$ cat src/rtl/andor_arbiter.sv
// andor_arbiter: four-requester arbiter and sequencer for one shared
// AND-OR evaluation unit (y = a&b | c&d, bitwise over W bits).
// A winner's operands are latched on the granting edge. The shared unit
// is evaluated in the following cycle. The result comes back registered
// and tagged with the winner's index.
// Optional feature macro: ANDOR_RR_EN.
//   Defined   -> round-robin arbitration, starting after the last grant.
//   Undefined -> fixed priority, requester 0 highest and 3 lowest.
module andor_arbiter #(
    parameter int W = 1
) (
    input  logic           clk,
    input  logic           rst,
    input  logic [3:0]     req,
    input  logic [4*W-1:0] a,
    input  logic [4*W-1:0] b,
    input  logic [4*W-1:0] c,
    input  logic [4*W-1:0] d,
    output logic [3:0]     gnt,
    output logic [W-1:0]   y,
    output logic           valid,
    output logic [1:0]     id,
    output logic           busy
);

    typedef enum logic [1:0] {
        IDLE = 2'd0,
        EVAL = 2'd1,
        RESP = 2'd2
    } state_t;

    state_t       state, state_next;
    logic [3:0]   gnt_next;
    logic [W-1:0] y_next;
    logic         valid_next;
    logic [1:0]   id_next;
    logic         busy_next;

    // Operands of the current winner, frozen on the granting edge
    logic [W-1:0] op_a, op_b, op_c, op_d;
    logic [W-1:0] op_a_next, op_b_next, op_c_next, op_d_next;

    // Index of the requester that owns the operation in flight
    logic [1:0]   winner, winner_next;

    // Arbitration result for the current req vector
    logic         pick_valid;
    logic [1:0]   pick_idx;

    // The single shared AND-OR evaluation, fed only from latched operands
    logic [W-1:0] andor_out;

`ifdef ANDOR_RR_EN
    // Most recently granted requester; the search starts just after it
    logic [1:0]   last_grant, last_grant_next;

    // Round-robin search from last_grant+1, wrapping 3 -> 0
    always_comb begin
        logic [1:0] cand;
        pick_valid = 1'b0;
        pick_idx   = 2'd0;
        cand       = 2'd0;
        for (int k = 1; k <= 4; k++) begin
            cand = last_grant + 2'(k);
            if (!pick_valid && req[cand]) begin
                pick_valid = 1'b1;
                pick_idx   = cand;
            end
        end
    end
`else
    // Fixed priority: the lowest-numbered active requester wins
    always_comb begin
        pick_valid = 1'b0;
        pick_idx   = 2'd0;
        for (int k = 3; k >= 0; k--) begin
            if (req[k]) begin
                pick_valid = 1'b1;
                pick_idx   = 2'(k);
            end
        end
    end
`endif

    // Shared AND-OR datapath instance
    always_comb begin
        andor_out = (op_a & op_b) | (op_c & op_d);
    end

    // Next-state and next-output logic; every register holds unless its state changes it
    always_comb begin
        state_next  = state;
        gnt_next    = gnt;
        y_next      = y;
        valid_next  = valid;
        id_next     = id;
        op_a_next   = op_a;
        op_b_next   = op_b;
        op_c_next   = op_c;
        op_d_next   = op_d;
        winner_next = winner;
`ifdef ANDOR_RR_EN
        last_grant_next = last_grant;
`endif
        case (state)
            IDLE: begin
                valid_next = 1'b0;
                gnt_next   = 4'b0000;
                if (pick_valid) begin
                    op_a_next   = a[pick_idx*W +: W];
                    op_b_next   = b[pick_idx*W +: W];
                    op_c_next   = c[pick_idx*W +: W];
                    op_d_next   = d[pick_idx*W +: W];
                    gnt_next    = 4'b0001 << pick_idx;
                    winner_next = pick_idx;
`ifdef ANDOR_RR_EN
                    last_grant_next = pick_idx;
`endif
                    state_next  = EVAL;
                end
            end
            EVAL: begin
                y_next     = andor_out;
                id_next    = winner;
                valid_next = 1'b1;
                gnt_next   = 4'b0000;
                state_next = RESP;
            end
            RESP: begin
                valid_next = 1'b0;
                gnt_next   = 4'b0000;
                state_next = IDLE;
            end
            default: begin
                valid_next = 1'b0;
                gnt_next   = 4'b0000;
                state_next = IDLE;
            end
        endcase
        busy_next = (state_next != IDLE);
    end

    // State and output registers; reset aborts any operation in flight
    always_ff @(posedge clk) begin
        if (rst) begin
            state  <= IDLE;
            gnt    <= 4'b0000;
            y      <= '0;
            valid  <= 1'b0;
            id     <= 2'd0;
            busy   <= 1'b0;
            op_a   <= '0;
            op_b   <= '0;
            op_c   <= '0;
            op_d   <= '0;
            winner <= 2'd0;
`ifdef ANDOR_RR_EN
            last_grant <= 2'd3;
`endif
        end else begin
            state  <= state_next;
            gnt    <= gnt_next;
            y      <= y_next;
            valid  <= valid_next;
            id     <= id_next;
            busy   <= busy_next;
            op_a   <= op_a_next;
            op_b   <= op_b_next;
            op_c   <= op_c_next;
            op_d   <= op_d_next;
            winner <= winner_next;
`ifdef ANDOR_RR_EN
            last_grant <= last_grant_next;
`endif
        end
    end

endmodule

$ cat config.mk
export PLATFORM = asap7
export DESIGN_NAME = andor_arbiter
export DESIGN_NICKNAME = d
export VERILOG_FILES = /design/src/rtl/andor_arbiter.sv
export SDC_FILE = /design/constraint.sdc
export NUM_CORES = 1
export LEC_CHECK = 0
export BUFFER_PORTS_ARGS = -buffer_cell BUFx2_ASAP7_75t_R
export CAP_MARGIN = 5
export CORE_MARGIN = 2
export CORE_UTILIZATION = 45
export CORNER = WC
export DETAILED_ROUTE_END_ITERATION = 8
export GPL_ROUTABILITY_DRIVEN = 0
export GPL_TIMING_DRIVEN = 0
export PLACE_DENSITY = 0.76
export SYNTH_ARGS = -nofsm -noshare
export SYNTH_HDL_FRONTEND = slang
export SYNTH_SLANG_ARGS = --single-unit
$ cat constraint.sdc
# times in ps, capacitances in fF
create_clock -name clk -period 370 [get_ports clk]
set_clock_uncertainty 20 [all_clocks]
set_input_delay 111 -clock clk [delete_from_list [all_inputs] [get_ports clk]]
set_output_delay 111 -clock clk [all_outputs]
set_load 2 [all_outputs]
==> results by group, run 1 <==
Run status
  • Status: finished clean

Yosys
  • Synthesized instance count: 94
  • Predominant post-synthesis flop cell: DFFHQNx1
  • FF+latch count, synth: 16
  • Yosys warns: 1
  • Synth top area share: 0.401
  • Yosys top cell by area: DFFHQNx1
  • Avg Cell Area, Syn: 0.124 µm²
  • Synth async-reset ratio: 0
  • Area contributors post-synth: DFFHQNx1 (40%), OA211x2 (11%), INVx1 (7.1%)
  • Sequential fraction of the synthesis area: 0.401
  • Unique masters post-synth: 20
  • Post-Syn Area: 11.6 µm²
  • Mapped Nets: 116

Final layout
  • Filler instances: 155
  • Final net count: 151
  • Final core occ: 0.629
  • Fraction of layout cells with a size suffix above 1: 0.531
  • P&R area growth vs syn: 31.8%
  • Post-Layout Cell Count: 164
  • # diodes: 0

Global routing
  • GRT Total Usage: 0.0382
  • Pin count of the biggest net entering global routing: 11
  • First-pass GRT wire length: 391 µm
  • Grt total ovfl: 0
  • Vias in the first global route: 860

Clock tree
  • Worst skew pair latency: 64 ps
  • Post-CTS sizing: 0
  • Cts bufs inserted: 3
  • CTS Buffer Depth: 2
  • CTS tree: done
  • H-tree levels: 1
  • CTS root buffer: BUFx2
  • Num Clock Sinks: 16
  • CTS clk-pin slew, worst paths: 40 ps

STA
  • RSZ-0062 raised after global routing: false
  • Slew at the pin closest to its max-slew limit: 90.4 ps
  • # setup viols final: 0
  • Fmax: 2820 MHz
  • Final Slew Violations: 0
  • Hold Vio Cnt, Final: 0
  • Rel. slew slack: 0.717
  • Minimum clock period: 355 ps
  • Final period util: 0.959

Worst setup path
  • Reg2Reg Capture Point: op_c
  • R2R cell count: 6
  • CP Class: primary input to flop
  • Critical Path RT: 396 ps
  • Worst r2r src: valid
  • Worst-path fanout max: 8
  • Worst EP arrival: 381 ps
  • Critical path launch point type: primary input
  • Reg-to-reg slack, setup: 26 ps
  • Worst setup EP type: flop

Pwr
  • Max VDD drop: 2.59 mV
  • Psw: 0.0000238 W
  • Logic pwr share: 0.257
  • Cell internal pwr: 0.0000688 W
  • Sw Share: 0.257
  • Lkg Pwr: 175 nW
  • Flop pwr share: 0.502
  • Clock Power Share: 0.240
  • Pwr Density: 6050 mW/mm²

Floorplan
  • Row count: 18
  • Core Box Area: 24.4 µm²
  • Die width: 9.09 µm
  • Die Area: 82.6 µm²
  • Die Ht: 9.09 µm
  • Initial core utilization: 0.477
  • # IOs: 31

Run
  • Max cap viols: 0

Drt
  • Initial drt markers: 16
  • Vias post-DR: 915
  • DR WL/cell: 1.47 µm
  • Total Routed Length: 241 µm
  • Pre-antenna DRT Iters: 2
  • Via/cell ratio: 5.58
  • Drt drc: 0
  • Post-DRT Antenna Nets: 0

Worst hold path
  • Hold path cells: 2
  • Worst hold path type: primary input to flop
  • WHS Endpoint: winner[1]
  • Min-Delay Startpoint: rst

Place
  • Cells after DPL: 159
  • IO buf count: 29
  • Dpl hpwl: 213 µm
-- worst max path at each step --
stage	start	slack (ps)	depth (start not counted)	to
2_1_floorplan	req[1]	-39	7	op_a
3_3_place_gp	req[3]	-58	6	op_a
3_5_place_dp	req[3]	-58	6	op_a
4_1_cts	valid	6	2	valid
5_1_grt	req[3]	11	6	op_a
6_report	req[3]	15	6	op_a
-- worst max-delay path, stage by stage --
cell and delay (ps):
BUFx2 36, OR4x2 80, NAND2x1 41, AND2x2 47, AO32x1 39, BUFx3 25
-- what timing repair did --
action | 4_1_cts | 5_1_grt
setup endpoints to repair | 0 | 1
hold buffers | 0 | 0
setup buffers | 0 | 1
-- power by group through the flow --
stage | sequential, W | combinational (W) | clock, W
after global placement | 0.0000483 | 0.0000235 | 0
after floorplan | 0.0000482 | 0.0000172 | 0
after CTS | 0.0000467 | 0.0000238 | 0.0000229
final | 0.0000466 | 0.0000239 | 0.0000223
after detailed placement | 0.0000484 | 0.0000237 | 0
after global routing | 0.0000468 | 0.0000251 | 0.0000240
-- per-stage QoR --
step           setup slack, ps  area [µm²]  setup TNS [ps]  hold slack (ps)  power (W)
6_report                  15.2        15.4               0             38.2  0.0000928
5_1_grt                   10.5        15.4               0             34.1  0.0000959
4_1_cts                   5.66        15.3               0             37.8  0.0000934
3_5_place_dp             -57.7        14.9            -232             67.8  0.0000721
3_3_place_gp             -58.3        14.9            -232             66.3  0.0000718
2_1_floorplan            -38.6        11.8           -91.3             63.8  0.0000654
-- cell type report --
| class | instances | area [µm²] | area share |
|---|---|---|---|
| well taps | 36 | 1.05 | 0.0684 |
| flip-flops and latches | 16 | 4.67 | 0.304 |
| repair buffers | 30 | 2.20 | 0.143 |
| multi-input cells | 50 | 5.32 | 0.347 |
| clock buffers | 4 | 0.335 | 0.0218 |
| inverters | 19 | 0.831 | 0.0541 |
| plain buffers | 9 | 0.948 | 0.0617 |
-- layout by cell type (no fill, tap or decap) --
cell type	instances
OA211x2	11
DFFHQNx1	16
BUFx3	3
NAND2x1	5
AO22x1	1
BUFx12f	1
AOI221x1	1
AO32x1	1
OR4x1	1
AND2x2	3
BUFx6f	1
AO21x1	3
BUFx4f	1
AND4x1	1
OR3x1	6
BUFx2	37
AND5x1	1
AND3x1	5
OR4x2	7
INVx1	19
OR2x2	1
AO22x2	3
-- flip-flops by register name, summed over array words and instances (netlist names) --
signal / count
op_c: 1
op_a: 1
op_d: 1
y: 1
busy: 1
op_b: 1
state: 1
valid: 1
winner: 2
id: 2
gnt: 4
-- metal layers --
| metal | GRT usage | routed length, µm | vias up | part of all wire |
|---|---|---|---|---|
| M1 | - | - | 392 | - |
| M3 | 0.0659 | 97 | 53 | 0.40 |
| M7 | 0 | 0 | - | 0 |
| M2 | 0.0605 | 80 | 458 | 0.33 |
| M6 | 0 | 0 | 0 | 0 |
| M4 | 0.0377 | 48 | 10 | 0.20 |
| M5 | 0.0274 | 14 | 2 | 0.058 |
-- Yosys cell counts, types with 2 or more instances --
cell type and instances:
AND2x2 3, BUFx2 5, OR4x2 7, OR3x1 6
AO21x1 3, OA211x2 11, BUFx6f 2, NAND2x1 5
AND3x1 5, INVx1 19, BUFx3 2, AO22x2 3
DFFHQNx1 16
-- cell families after synthesis --
family,share of synthesized area
AO/OA/AOI/OAI,0.209
buffers and inverters,0.143
flip-flops,0.401
AND/OR/NAND/NOR,0.248
No activity file was read; power rests on OpenSTA's default activity.
==> run 2, diff against run 1 <==
--- a/config.mk
+++ b/config.mk
@@ -5,10 +5,11 @@
 export SDC_FILE = /design/constraint.sdc
 export NUM_CORES = 1
 export LEC_CHECK = 0
+export ABC_AREA = 1
 export BUFFER_PORTS_ARGS = -buffer_cell BUFx2_ASAP7_75t_R
 export CAP_MARGIN = 5
 export CORE_MARGIN = 2
-export CORE_UTILIZATION = 45
+export CORE_UTILIZATION = 46
 export CORNER = WC
 export DETAILED_ROUTE_END_ITERATION = 8
 export GPL_ROUTABILITY_DRIVEN = 0
==> run 2 against run 1 <==
  * Maximum frequency decreased by 0.56%
  * Sequential power about the same
  * Sequential cell count unchanged
  * Clock power about the same
  * Wire length decreased by 7.5%
  * Power increased by 4.0%
  * Combinational power increased by 15%
  * Design area increased by 6.9%
  * Cell count increased by 8.5%
  * Setup slack got worse by 2.0 ps
  * Largest cell class unchanged
==> results by group, run 2 <==
Clock tree
  • CTS clk-pin slew, worst paths: 44 ps
  • Post-CTS repair timing setup buffer count: 0
  • Worst skew pair latency: 64 ps
  • Cts bufs inserted: 3
  • CTS tree: done
  • Post-CTS sizing: 0
  • CTS root buffer: BUFx2
  • Num Clock Sinks: 16
  • H-tree levels: 1
  • CTS Buffer Depth: 2
  • Hold-fix buffers at CTS: 0

Worst hold path
  • Worst hold path type: flop to flop
  • WHS Endpoint: winner[1]
  • Min-Delay Startpoint: winner[1]
  • Hold path cells: 1

Floorplan
  • Die Ht: 9.28 µm
  • Core Box Area: 25.2 µm²
  • Row count: 18
  • Die Area: 86.2 µm²
  • Initial core utilization: 0.510
  • # IOs: 31
  • Die width: 9.28 µm

Drt
  • Pre-antenna DRT Iters: 2
  • Initial drt markers: 11
  • Post-DRT Antenna Nets: 0
  • Drt drc: 0
  • DR WL/cell: 1.25 µm
  • Total Routed Length: 223 µm
  • Via/cell ratio: 4.89
  • Vias post-DR: 871

Worst setup path
  • Worst-path fanout max: 4
  • Critical path launch point type: flop
  • R2R cell count: 4
  • Worst path slowest cell: DFFHQNx1
  • Critical Path RT: 239 ps
  • CP Class: flop to output port
  • Worst EP arrival: 226 ps
  • Crit. Startpoint: valid
  • CP max stage delay: 104 ps
  • Crit-path leading delay family: flip-flops
  • Reg2Reg Capture Point: gnt[0]
  • Worst r2r src: valid
  • Crit path cell chain: INVx2 > BUFx2
  • Worst path buffer plus inverter count: 2
  • Worst setup EP type: output port
  • Reg-to-reg slack, setup: 65 ps

Yosys
  • Synth top area share: 0.363
  • Synthesized instance count: 108
  • Avg Cell Area, Syn: 0.119 µm²
  • Yosys top cell by area: DFFHQNx1
  • Mapped Nets: 130
  • FF+latch count, synth: 16
  • Synth top cells by count: INVx1 (28), OAI21x1 (19), DFFHQNx1 (16), AND2x2 (9), NOR2x1 (8)
  • Yosys warns: 1
  • Area contributors post-synth: DFFHQNx1 (36%), OAI21x1 (17%), INVx1 (9.5%)
  • Synth async-reset ratio: 0
  • Count leader, synth: INVx1
  • Predominant post-synthesis flop cell: DFFHQNx1
  • Sequential fraction of the synthesis area: 0.363
  • Unique masters post-synth: 21
  • Post-Syn Area: 12.8 µm²

STA
  • Final Slew Violations: 0
  • Sum of negative setup slack: 0 ps
  • # setup viols final: 0
  • Hold Vio Cnt, Final: 0
  • Minimum clock period: 357 ps
  • RSZ-0062 raised after global routing: false
  • Setup ws final: 13.2 ps
  • Rel. slew slack: 0.581
  • Slew at the pin closest to its max-slew limit: 134 ps
  • Final period util: 0.964
  • Fmax: 2800 MHz

Run status
  • Status: finished clean

Pwr
  • Lkg Pwr: 190 nW
  • Max VDD drop: 3.08 mV
  • Flop pwr share: 0.482
  • Psw: 0.0000275 W
  • Cell internal pwr: 0.0000688 W
  • Clock Power Share: 0.234
  • Logic pwr share: 0.284
  • Sw Share: 0.285
  • Pwr Density: 5880 mW/mm²

Final layout
  • Top reg by flops: gnt
  • # diodes: 0
  • Most frequent cells in the layout: BUFx2 (34), INVx1 (28), OAI21x1 (19), DFFHQNx1 (16), AND2x2 (9)
  • Final net count: 165
  • Fraction of layout cells with a size suffix above 1: 0.415
  • Max reg flops: 4
  • Largest regs: gnt (4), id (2), winner (2)
  • Leading cell type in the layout, fill and taps excluded: BUFx2
  • P&R area growth vs syn: 27.8%

Global routing
  • Vias in the first global route: 907
  • Grt total ovfl: 0
  • First-pass GRT wire length: 383 µm
  • Pin count of the biggest net entering global routing: 11
  • GRT Total Usage: 0.0339

Place
  • Dpl hpwl: 208 µm
  • IO buf count: 30
  • Dpl ws: -2.71 ps

Run
  • Max cap viols: 0
run 2: cell types whose count changed after synthesis, moves of 4 or more:
cell     previous run  this run
OR4x2               7         0
NOR2x1              0         8
OR3x1               6         0
INVx1              19        28
BUFx2               5         1
AND2x2              3         9
OAI21x1             0        19
OA211x2            11         1
AND3x1              5         1
run 2: power by group through the flow:
stage	clock network (W)	registers [W]	logic, W
5_1_grt	0.0000245	0.0000466	0.0000291
4_1_cts	0.0000227	0.0000466	0.0000279
3_5_place_dp	0	0.0000482	0.0000279
3_3_place_gp	0	0.0000482	0.0000275
2_1_floorplan	0	0.0000481	0.0000209
6_report	0.0000226	0.0000465	0.0000274
run 2: area by class of cell:
cell class | instances | area, µm²
Sequential cell | 16 | 4.67
Clock buffer | 4 | 0.335
Multi-Input combinational cell | 58 | 6.17
Inverter | 31 | 1.41
Tap cell | 36 | 1.05
Buffer | 3 | 0.598
Fill cell | 160 | 8.78
Timing Repair Buffer | 30 | 2.19
run 2: through the flow:
step | power, W | utilization | instances | hold WS, ps | instance area [µm²]
final | 0.0000965 | 0.652 | 178 | 56.3 | 16.4
after global routing | 0.000100 | 0.652 | 178 | 57.0 | 16.4
after CTS | 0.0000972 | 0.652 | 178 | 56.4 | 16.4
after detailed placement | 0.0000761 | 0.638 | 174 | 56.8 | 16.1
after global placement | 0.0000756 | 0.638 | 174 | 56.1 | 16.1
after floorplan | 0.0000689 | - | 108 | 52.9 | 12.8
run 2: kinds of logic after synthesis:
logic type	synth area share
buffers and inverters	0.157
flip-flops	0.363
AND/OR/NAND/NOR	0.222
AO/OA/AOI/OAI	0.258
run 2: worst register-to-register path: cells and delay by family (launching register included):
family | cells | stage delay (ps)
AND/OR/NAND/NOR | 3 | 131
buffers and inverters | 1 | 29
flip-flops | 1 | 103
run 2: worst max-delay path by stage:
stage	end	depth (start not counted)
3_5_place_dp	op_d	6
2_1_floorplan	op_a	7
6_report	valid	2
5_1_grt	valid	2
4_1_cts	valid	2
3_3_place_gp	op_d	6
run 2: per-layer routing:
layer | track usage | vias up | wire length [µm]
M7 | 0 | - | 0
M6 | 0 | 0 | 0
M5 | 0.0283 | 0 | 26
M4 | 0.0186 | 23 | 21
M3 | 0.0623 | 39 | 92
M2 | 0.0588 | 416 | 82
M1 | - | 393 | -
==> run 3, diff against run 2 <==
--- a/config.mk
+++ b/config.mk
@@ -8,13 +8,14 @@
 export ABC_AREA = 1
 export BUFFER_PORTS_ARGS = -buffer_cell BUFx2_ASAP7_75t_R
 export CAP_MARGIN = 5
-export CORE_MARGIN = 2
+export CORE_MARGIN = 1.5
 export CORE_UTILIZATION = 46
 export CORNER = WC
 export DETAILED_ROUTE_END_ITERATION = 8
 export GPL_ROUTABILITY_DRIVEN = 0
 export GPL_TIMING_DRIVEN = 0
 export PLACE_DENSITY = 0.76
+export RECOVER_POWER = 100
 export SYNTH_ARGS = -nofsm -noshare
 export SYNTH_HDL_FRONTEND = slang
 export SYNTH_SLANG_ARGS = --single-unit
==> run 3 against run 2 <==
  * Cell count rose by 0.56%
  * Power fell by 6.3%
  * Critical path depth did not move
  * Sequential share of layout area rose by 0.57 points
  * Via count rose by 1.4%
  * Sequential power barely moved
  * First-iteration DRC count fell by 45%
  * Critical path type unchanged
  * Critical endpoint unchanged
  * Largest power group unchanged
==> results by group, run 3 (synthesis gave the netlist of run 2 again) <==
Worst setup path
  • Worst-path fanout max: 4
  • Critical path launch point type: flop
  • CP max stage delay: 101 ps
  • Worst EP arrival: 221 ps
  • Crit-path leading delay family: flip-flops
  • Worst path slowest cell: DFFHQNx1
  • Worst setup EP type: output port
  • CP Class: flop to output port
  • Worst path buffer plus inverter count: 2
  • Critical Path RT: 239 ps
  • Crit. Startpoint: valid
  • Crit path cell chain: INVx2 > BUFx2
  • Worst r2r src: valid

Clock tree
  • Post-CTS repair timing setup buffer count: 0
  • CTS Buffer Depth: 2
  • Post-CTS sizing: 0
  • Worst skew pair latency: 62 ps
  • Hold-fix buffers at CTS: 0
  • Num Clock Sinks: 16
  • CTS clk-pin slew, worst paths: 40 ps
  • Cts bufs inserted: 3
  • CTS root buffer: BUFx2
  • CTS tree: done
  • H-tree levels: 1

Pwr
  • Tot Pwr: 0.0000904 W
  • Pwr Density: 5620 mW/mm²
  • Max VDD drop: 2.71 mV
  • Lkg Pwr: 180 nW

Drt
  • Via/cell ratio: 4.93
  • Total Routed Length: 210 µm
  • Drt drc: 0
  • Pre-antenna DRT Iters: 2
  • Initial drt markers: 6
  • Post-DRT Antenna Nets: 0
  • Vias post-DR: 883
  • DR WL/cell: 1.17 µm

Floorplan
  • Core Box Area: 26.9 µm²
  • Initial core utilization: 0.478
  • Row count: 19
  • Die Area: 68.6 µm²
  • Die width: 8.28 µm
  • # IOs: 31
  • Die Ht: 8.28 µm

STA
  • Fmax: 2840 MHz
  • # setup viols final: 0
  • Slew at the pin closest to its max-slew limit: 137 ps
  • Setup ws final: 18.3 ps
  • Rel. slew slack: 0.573
  • RSZ-0062 raised after global routing: false
  • Hold Vio Cnt, Final: 0
  • Final period util: 0.951
  • Final Slew Violations: 0
  • Minimum clock period: 352 ps

Final layout
  • Most frequent cells in the layout: BUFx2 (35), INVx1 (28), OAI21x1 (19), DFFHQNx1 (16), AND2x2 (9)
  • Leading cell type in the layout, fill and taps excluded: BUFx2
  • Final net count: 165
  • Fraction of layout cells with a size suffix above 1: 0.397
  • Filler instances: 159
  • P&R area growth vs syn: 25.3%
  • Largest regs: gnt (4), id (2), winner (2)
  • Finished Cell Area: 16.1 µm²
  • Top reg by flops: gnt
  • # diodes: 0
  • Max reg flops: 4

Run
  • Max cap viols: 0

Place
  • Dpl hpwl: 184 µm
  • Dpl ws: -6.57 ps
  • IO buf count: 30
  • Post-DP Area: 16.1 µm²

Global routing
  • First-pass GRT wire length: 365 µm
  • GRT Total Usage: 0.0414
  • Grt total ovfl: 0
  • Pin count of the biggest net entering global routing: 11
  • Vias in the first global route: 958

Worst hold path
  • Min-Delay Startpoint: winner[1]
  • Worst hold path type: flop to flop

Run status
  • Status: finished clean
-- run 3: final cells by class --
type	count	area, µm²	area share
multi-input cells	58	6.09	0.379
flip-flops and latches	16	4.67	0.290
repair buffers	30	2.19	0.136
inverters	31	1.41	0.0879
well taps	38	1.11	0.0688
plain buffers	3	0.408	0.0254
clock buffers	3	0.219	0.0136
-- run 3: final timing paths --
check | cells after the start | slack [ps] | to
worst max-delay path | 2 | 18 | valid
worst min-delay path | 1 | 55 | winner[1]
worst max register to register | 5 | 26 | gnt[2]
worst min register to register | 1 | 55 | winner[1]
-- run 3: through the flow --
stage	hold slack, ps	std cells	utilization	TNS [ps]
finish	55.3	179	0.599	0
global placement	55.6	176	0.601	-13.6
detailed placement	55.7	176	0.601	-23.4
global route	60.1	179	0.599	0
CTS	55.3	179	0.609	0
floorplan	52.9	108	-	0
-- run 3: per-layer routing --
metal	up-vias	track usage	routed length, µm
M1	392	-	-
M2	433	0.0752	74
M3	43	0.0778	91
M4	15	0.0210	25
M5	0	0.0299	18
M6	0	0	0
M7	-	0	0
-- run 3: report_power, final --
part	internal [W]	switching, W
Clock	0.00000654	0.0000112
Combinational	0.0000124	0.0000136
Sequential	0.0000452	0.00000135
Total	0.0000641	0.0000261
